`config.mk`:
```
export PLATFORM = asap7
export DESIGN_NAME = decode_stage
export DESIGN_NICKNAME = d
export VERILOG_FILES = /design/src/rtl/isa_pkg.sv /design/src/rtl/decode_stage_regfile.sv /design/src/rtl/decode_stage.sv
export SDC_FILE = /design/constraint.sdc
export NUM_CORES = 1
export LEC_CHECK = 0
export BUFFER_PORTS_ARGS = -buffer_cell BUFx3_ASAP7_75t_R
export CORE_ASPECT_RATIO = 1.1
export CORE_MARGIN = 2
export CORE_UTILIZATION = 35
export CORNER = WC
export DETAILED_ROUTE_END_ITERATION = 7
export SKIP_LAST_GASP = 1
export SYNTH_ARGS = -nofsm -noshare
export SYNTH_HDL_FRONTEND = slang
export SYNTH_SLANG_ARGS = --single-unit
```
`constraint.sdc`:
```
# times in ps, capacitances in fF
create_clock -name clk -period 460 [get_ports clk]
set_input_delay 92 -clock clk [delete_from_list [all_inputs] [get_ports clk]]
set_output_delay 92 -clock clk [all_outputs]
set_load 0.5 [all_outputs]
```
`src/rtl/isa_pkg.sv`:
```
// Shared ISA constants for the decode stage: field positions, widths,
// the two-word opcode prefix and the decode FSM state encoding.
package isa_pkg;

  localparam int DATA_W   = 16;
  localparam int ADDR_W   = 32;

  localparam int OP_MSB   = 15;
  localparam int RS_LSB   = 8;
  localparam int RD_LSB   = 5;

  localparam int REG_AW   = RS_LSB - RD_LSB;
  localparam int SH_W     = RD_LSB;
  localparam int OP_W     = OP_MSB - (RS_LSB + REG_AW) + 1;
  localparam int NUM_REGS = 1 << REG_AW;

  localparam logic [1:0] IMM_PREFIX = 2'b11;

  typedef enum logic {
    S_OP  = 1'b0,
    S_IMM = 1'b1
  } state_e;

  // The top two opcode bits select the two-word (immediate) format.
  function automatic logic is_imm_op(input logic [OP_W-1:0] op,
                                     input logic [1:0]      prefix);
    return op[OP_W-1 -: 2] == prefix;
  endfunction

endpackage

```
`src/rtl/decode_stage_regfile.sv`:
```
// 8x16 register file: one write port, two asynchronous read ports, sync clear.
// Build option DECODE_WB_BYPASS_EN forwards a same-cycle write to the reads.
module register_file
  import isa_pkg::*;
#(
  parameter int DATA_W = isa_pkg::DATA_W
) (
  input  logic              clk,
  input  logic              rst,
  input  logic              wb_en,
  input  logic [REG_AW-1:0] wb_addr,
  input  logic [DATA_W-1:0] wb_data,
  input  logic [REG_AW-1:0] ra_a,
  input  logic [REG_AW-1:0] ra_b,
  output logic [DATA_W-1:0] rd_a,
  output logic [DATA_W-1:0] rd_b
);

  logic [DATA_W-1:0] regs_q [NUM_REGS];
  logic [DATA_W-1:0] regs_d [NUM_REGS];

  always_comb begin
    regs_d = regs_q;
    if (wb_en) regs_d[wb_addr] = wb_data;
  end

  always_ff @(posedge clk) begin
    if (rst) regs_q <= '{default: '0};
    else     regs_q <= regs_d;
  end

`ifdef DECODE_WB_BYPASS_EN
  assign rd_a = (wb_en && (wb_addr == ra_a)) ? wb_data : regs_q[ra_a];
  assign rd_b = (wb_en && (wb_addr == ra_b)) ? wb_data : regs_q[ra_b];
`else
  assign rd_a = regs_q[ra_a];
  assign rd_b = regs_q[ra_b];
`endif

endmodule

```
`src/rtl/decode_stage.sv`:
```
// Decode stage: assembles one/two-word instructions, reads operands and drives
// a registered ID/EX bundle. Write-back forwarding via DECODE_WB_BYPASS_EN.
//   state | meaning
//   S_OP  | expecting an opcode word
//   S_IMM | opcode word held, waiting for its 16-bit immediate word
module decode_stage
  import isa_pkg::*;
#(
  parameter int         DATA_W     = isa_pkg::DATA_W,
  parameter int         ADDR_W     = isa_pkg::ADDR_W,
  parameter logic [1:0] IMM_PREFIX = isa_pkg::IMM_PREFIX
) (
  input  logic              clk,
  input  logic              rst,
  input  logic              if_valid,
  input  logic [OP_W-1:0]   opCode,
  input  logic [REG_AW-1:0] Rs,
  input  logic [REG_AW-1:0] Rd,
  input  logic [SH_W-1:0]   SHMNT,
  input  logic [DATA_W-1:0] instructionWord,
  input  logic [ADDR_W-1:0] nextInstructionAddress,
  input  logic              stall,
  input  logic              flush,
  input  logic              wb_en,
  input  logic [REG_AW-1:0] wb_addr,
  input  logic [DATA_W-1:0] wb_data,
  output logic              id_valid,
  output logic [OP_W-1:0]   id_opcode,
  output logic [REG_AW-1:0] id_rd,
  output logic [SH_W-1:0]   id_shmnt,
  output logic [DATA_W-1:0] id_rs_data,
  output logic [DATA_W-1:0] id_rd_data,
  output logic [DATA_W-1:0] id_imm,
  output logic              id_is_imm,
  output logic [ADDR_W-1:0] id_pc
);

  state_e            state_q, state_d;
  logic              vld_q, vld_d;
  logic [OP_W-1:0]   op_q, op_d;
  logic [REG_AW-1:0] rd_idx_q, rd_idx_d;
  logic [SH_W-1:0]   sh_q, sh_d;
  logic [DATA_W-1:0] rs_data_q, rs_data_d;
  logic [DATA_W-1:0] rd_data_q, rd_data_d;
  logic [DATA_W-1:0] imm_q, imm_d;
  logic              is_imm_q, is_imm_d;
  logic [ADDR_W-1:0] pc_q, pc_d;

  logic [OP_W-1:0]   h_op_q, h_op_d;
  logic [REG_AW-1:0] h_rs_q, h_rs_d;
  logic [REG_AW-1:0] h_rd_q, h_rd_d;
  logic [SH_W-1:0]   h_sh_q, h_sh_d;
  logic [ADDR_W-1:0] h_pc_q, h_pc_d;

  logic [REG_AW-1:0] ra_a, ra_b;
  logic [DATA_W-1:0] rf_a, rf_b;

  // While waiting for the immediate, operands come from the held indices.
  assign ra_a = (state_q == S_IMM) ? h_rs_q : Rs;
  assign ra_b = (state_q == S_IMM) ? h_rd_q : Rd;

  register_file #(.DATA_W(DATA_W)) u_rf (
    .clk    (clk),
    .rst    (rst),
    .wb_en  (wb_en),
    .wb_addr(wb_addr),
    .wb_data(wb_data),
    .ra_a   (ra_a),
    .ra_b   (ra_b),
    .rd_a   (rf_a),
    .rd_b   (rf_b)
  );

  always_comb begin
    state_d   = state_q;
    vld_d     = vld_q;
    op_d      = op_q;
    rd_idx_d  = rd_idx_q;
    sh_d      = sh_q;
    rs_data_d = rs_data_q;
    rd_data_d = rd_data_q;
    imm_d     = imm_q;
    is_imm_d  = is_imm_q;
    pc_d      = pc_q;
    h_op_d    = h_op_q;
    h_rs_d    = h_rs_q;
    h_rd_d    = h_rd_q;
    h_sh_d    = h_sh_q;
    h_pc_d    = h_pc_q;

    if (flush) begin
      vld_d   = 1'b0;
      state_d = S_OP;
      h_op_d  = '0;
      h_rs_d  = '0;
      h_rd_d  = '0;
      h_sh_d  = '0;
      h_pc_d  = '0;
    end else if (!stall) begin
      vld_d = 1'b0;
      if (if_valid) begin
        if (state_q == S_IMM) begin
          vld_d     = 1'b1;
          op_d      = h_op_q;
          rd_idx_d  = h_rd_q;
          sh_d      = h_sh_q;
          rs_data_d = rf_a;
          rd_data_d = rf_b;
          imm_d     = instructionWord;
          is_imm_d  = 1'b1;
          pc_d      = h_pc_q;
          state_d   = S_OP;
        end else if (is_imm_op(opCode, IMM_PREFIX)) begin
          h_op_d  = opCode;
          h_rs_d  = Rs;
          h_rd_d  = Rd;
          h_sh_d  = SHMNT;
          h_pc_d  = nextInstructionAddress;
          state_d = S_IMM;
        end else begin
          vld_d     = 1'b1;
          op_d      = opCode;
          rd_idx_d  = Rd;
          sh_d      = SHMNT;
          rs_data_d = rf_a;
          rd_data_d = rf_b;
          imm_d     = '0;
          is_imm_d  = 1'b0;
          pc_d      = nextInstructionAddress;
        end
      end
    end
  end

  always_ff @(posedge clk) begin
    if (rst) begin
      state_q   <= S_OP;
      vld_q     <= 1'b0;
      op_q      <= '0;
      rd_idx_q  <= '0;
      sh_q      <= '0;
      rs_data_q <= '0;
      rd_data_q <= '0;
      imm_q     <= '0;
      is_imm_q  <= 1'b0;
      pc_q      <= '0;
      h_op_q    <= '0;
      h_rs_q    <= '0;
      h_rd_q    <= '0;
      h_sh_q    <= '0;
      h_pc_q    <= '0;
    end else begin
      state_q   <= state_d;
      vld_q     <= vld_d;
      op_q      <= op_d;
      rd_idx_q  <= rd_idx_d;
      sh_q      <= sh_d;
      rs_data_q <= rs_data_d;
      rd_data_q <= rd_data_d;
      imm_q     <= imm_d;
      is_imm_q  <= is_imm_d;
      pc_q      <= pc_d;
      h_op_q    <= h_op_d;
      h_rs_q    <= h_rs_d;
      h_rd_q    <= h_rd_d;
      h_sh_q    <= h_sh_d;
      h_pc_q    <= h_pc_d;
    end
  end

  assign id_valid   = vld_q;
  assign id_opcode  = op_q;
  assign id_rd      = rd_idx_q;
  assign id_shmnt   = sh_q;
  assign id_rs_data = rs_data_q;
  assign id_rd_data = rd_data_q;
  assign id_imm     = imm_q;
  assign id_is_imm  = is_imm_q;
  assign id_pc      = pc_q;

endmodule

```
* Word-level counts from Yosys, hierarchy flattened
Index checks and enable logic that the tools add are counted.
** Word-level totals
- Flip-flop bits (word level) :: 272
- Input port bits :: 89
- Output and inout bits :: 95
- Logic and storage cells :: 72
** Operators by class
- $lt $le $gt $ge :: 4
- Eq/ne operators :: 2
- Mux-type cells :: 32
- Bitwise logic cells :: 6
- Reductions and logical operators :: 5
** Operators by type and width (count)
- $mux W16 :: 11
- $bwmux W128 :: 1
- $bmux W16 S3 :: 2
- $mux W32 :: 2
- $demux W16 S3 :: 1
- $mux W5 :: 4
- $ge A4 B4 Y1 const B :: 3
- $mux W3 :: 4
- $not A3 Y4 :: 3
- $reduce_and A4 Y1 :: 2
- $mux W1 :: 7
- $lt A4 B1 Y1 const B :: 1
- $not A1 Y1 :: 3
- $eq A2 B2 Y1 const B :: 1
- $ne A2 B2 Y1 const B :: 1
- $reduce_and A2 Y1 :: 1
- $reduce_or A2 Y1 :: 1
- $logic_and A1 B1 Y1 :: 1

* Longest topological paths before layout
- Depth after elaboration :: 7
- Mapped depth :: 9
- Depth with buffers taken out :: 6

* Cells and area by module
From an unflattened synthesis, not the netlist that was laid out.
** Unflattened totals
- Cells, all modules :: 1785
- Area total of the unflattened synthesis :: 214.559 µm²
** Modules (own cells, without submodules)
- register_file :: instances 1, cells each 963, area an instance 115.751 µm², sequential area each 37.325 µm²
- decode_stage :: instances 1, cells each 822, area an instance 98.809 µm², sequential area each 41.990 µm²

* Worst setup path before layout
No wires, ideal clock.
- Path type :: register to register
- Start :: register state_q
- End :: register rs_data_q[12], in the netlist id_rs_data[12]
- Library setup time :: 29.9 ps
- Data arrival time :: 402.2 ps
- Required time :: 430.1 ps
- Path slack :: 27.9 ps
- Stages on the path, launching flop included :: 10
- Buffers on the path :: 3
- Period minus slack after synthesis :: 432.1 ps
- Cells stage by stage :: DFFHQNx1 -> INVx2 -> BUFx6f -> NAND2x1 -> BUFx2 -> BUFx2 -> AND3x1 -> OA33x2 -> OA221x2 -> OAI21x1
** Between the ends
- Cells in the longest elaborated chain, start to end :: 7
- Elaborated cells between the ends (all ways) :: 9
- Classes of those cells :: eq/ne: 1; mux: 6; bitwise: 1; reduce/logical: 1
** Ends and longest elaborated chain
- start, declared :: RTL line decode_stage.sv:38 : state_e state_q, state_d;
- start signal, assigned :: RTL line decode_stage.sv:153 : state_q <= state_d;
- $mux W3 :: RTL line decode_stage.sv:59 : assign ra_a = (state_q == S_IMM) ? h_rs_q : Rs;
- $not A3 Y4 (not written as such) :: RTL line decode_stage_regfile.sv:36 : assign rd_a = regs_q[ra_a];
- $bmux W16 S3 :: RTL line decode_stage_regfile.sv:36
- $mux W16 (not written as such) (2 in series) :: RTL line decode_stage_regfile.sv:36
- $mux W16 :: RTL line decode_stage.sv:113 : end else if (is_imm_op(opCode, IMM_PREFIX)) begin
- $mux W16 :: RTL line decode_stage.sv:102 : if (state_q == S_IMM) begin
- end signal, assigned :: RTL line decode_stage.sv:158 : rs_data_q <= rs_data_d;
- end, declared :: RTL line decode_stage.sv:43 : logic [DATA_W-1:0] rs_data_q, rs_data_d;
Several ways; a longest one is shown, not always the timed one. The select of a mux whose other input is x is not followed.
A chain may end at the register's enable or synchronous reset.

* Final worst setup path
- Start :: register state_q
- End :: register rs_data_q[13], in the netlist id_rs_data[13]
The elaborated chain is that of the path after synthesis.

==> flow_summary.json <==
{
  "status": "finished, final reports clean",
  "final.min_clock_period_ps": 459,
  "power_density_mw_per_mm2": 5310,
  "area_growth_pct": 6.19,
  "cts_buffers": 17,
  "clk_pin_slew_worst_paths_ps": 23,
  "pre_cts_slack_ps": 0.962,
  "tns_ps": 0,
  "insertion_delay_ps": 127,
  "grt_overflow": 0,
  "wirelength_um": 5510,
  "grt_pass1_wl_um": 8100,
  "synth.largest_area_cell": "DFFHQNx1",
  "report.power.total_mw": 1.21,
  "crit_path_end_kind": "flop",
  "crit_required_ps": 557,
  "track_usage": 0.0763,
  "timing.slew.headroom": 0.185,
  "start_kind": "flop",
  "cpMaxStageDelayCell": "DFFHQNx3",
  "setup_viol": 0,
  "fmax_mhz": 2180,
  "synth_top_area_share": 0.371,
  "dr_wl_m3_um": 2510,
  "wl_per_cell_um": 2.99,
  "grt_max_degree": 86,
  "coreArea_sq_um": 603,
  "drt-initial-drc-count": 494,
  "synth_xor_area_frac": 0,
  "synth_area_per_cell_sq_um": 0.127,
  "ant_nets": 0,
  "diodes": 0,
  "cts_root_buf": "BUFx8",
  "dieArea_sq_um": 825,
  "yosys.area_share.adder": 0,
  "cts_sinks": 272,
  "cts_buffer_depth": 3,
  "wl_m4_um": 576,
  "cts_hold_buf": 0,
  "max_stage_delay_ps": 119,
  "chipWidth_um": 27.6,
  "start_util": 0.355,
  "nNetsFinal": 1733,
  "port_buffers": 183,
  "tightest_slew_ps": 261,
  "n_fill_cell": 2739,
  "hpwl_um": 3730,
  "irDropWorstVdd_mv": 2.31,
  "synth_compound_area_frac": 0.299,
  "cp_cell_sequence": "BUFx2, AND2x2, BUFx6f, OA21x2, OA33x2, OA221x2, OAI21x1",
  "cap_violations": 0,
  "final_cell_mix": "DFFHQNx1, NAND2x1, OA211x2",
  "viasPerCell": 8.33,
  "async_reset_ff_frac": 0,
  "synth_nets": 1778,
  "static-leakage-power_nw": 3080,
  "hold_violations": 0,
  "cp_top_family": "compound AO/OA/AOI/OAI gates",
  "htreeDepth": 1,
  "drc": 0,
  "seq_area_frac_synth": 0.371,
  "grt_pass1_vias": 13528,
  "critical_path_arrival_ps": 556,
  "num_rows": 95,
  "rsz0062_at_grt": "true",
  "drive_above_1_share": 0.410,
  "min_period_over_period": 0.997,
  "synth_warnings": 1,
  "num_vias": 15367,
  "synth_area_leaders": "DFFHQNx1, OA211x2, BUFx2",
  "ys_types": 29,
  "synthCells": 1689,
  "layout_setup_ws_ps": 1.18,
  "detail_route.first_pass.iterations": 4,
  "critPathKind": "flop to flop",
  "crit_path_max_fanout": 18,
  "ys_ff_latch": 272,
  "ios": 184,
  "syn_area_sq_um": 214,
  "finClkSkew_ps": 13.8,
  "globalplace.congestion": 0.559,
  "hold_path.class": "input pin to flop",
  "cts_tree": "built",
  "layout_commonest_cell": "DFFHQNx1",
  "post-cts-setup-buffer-count": 0,
  "synth-main-ff-cell": "DFFHQNx1",
  "post-route-util": 0.377,
  "path_buf_inv": 2,
  "die_y_um": 29.9,
  "synth_comb_area_leader": "compound AO/OA/AOI/OAI gates",
  "wl_m2_um": 2230,
  "yosys.area_share.simple": 0.193,
  "slew_violations": 0
}
## cell families after synthesis
kind of cell           after synthesis
AOI/OAI and AO/OA                  506
and+or+nand+nor                    468
buffers and inverters              443
DFF                                272
## where the power goes
part	internal (mW)	switching, mW	total (mW)
combinational	0.0958	0.0868	0.185
sequential	0.577	0.0147	0.592
clock	0.232	0.198	0.430
## what timing repair did
action,4_1_cts,5_1_grt
endpoints found under the setup margin,11,75
pin swaps,0,1
cloned,0,1
gates resized for setup,1,12
## per-layer routing
layer	vias to the layer above	global-route usage
M2	8577	0.183
M7	-	0
M5	2	0.0179
M6	2	0
M1	5678	-
M4	133	0.0252
M3	975	0.147
## cells in the mapped netlist, types with 3 or more instances
| cell type | n |
|---|---|
| OA221x2 | 25 |
| AO221x1 | 4 |
| NAND2x2 | 3 |
| OA21x2 | 70 |
| AOI21x1 | 3 |
| BUFx3 | 18 |
| OR3x1 | 41 |
| AOI211x1 | 66 |
| DFFHQNx1 | 272 |
| BUFx2 | 305 |
| OA33x2 | 25 |
| AND3x1 | 144 |
| OA211x2 | 222 |
| AO21x1 | 61 |
| NOR2x1 | 5 |
| INVx1 | 116 |
| OR2x2 | 3 |
| OAI21x1 | 25 |
| AND2x2 | 31 |
| OR4x1 | 8 |
| NAND2x1 | 232 |
## through the flow
| stage | cells | hold slack [ps] | instance area (sq um) |
|---|---|---|---|
| 6_report | 1845 | 15.2 | 227 |
| 4_1_cts | 1844 | 7.61 | 227 |
| 5_1_grt | 1845 | 7.24 | 227 |
| 2_1_floorplan | 1689 | 74.1 | 214 |
| 3_3_place_gp | 1814 | 76.3 | 220 |
| 3_5_place_dp | 1814 | 77.3 | 220 |
## area by class of cell
cell class	instances	area (sq um)	share of cell area
clock buffer	26	6.47	0.0285
multi-input combinational	974	105	0.464
inverter	117	5.21	0.0229
clock inverter	4	0.408	0.00180
sequential	272	79.3	0.349
tap	190	5.54	0.0244
timing repair buffer	262	24.9	0.109
## flip-flops by register name, summed over array words and instances (netlist names)
register and flops:
h_op_q 5, h_pc_q 32, h_rd_q 3, h_rs_q 3
h_sh_q 5, id_imm 16, id_is_imm 1, id_opcode 5
id_pc 32, id_rd 3, id_rd_data 16, id_rs_data 16
id_shmnt 5, id_valid 1, state_q 1, u_rf.regs_q 128
## final timing paths
check	start	end	slack (ps)	depth (start not counted)
min reg2reg	h_op_q[3]	h_op_q[3]	76	1
max reg2reg	state_q	id_rs_data[13]	1	7
max	state_q	id_rs_data[13]	1	7
min	nextInstructionAddress[28]	h_pc_q[28]	15	2
Note: power is estimated with default switching activity, not from simulation.
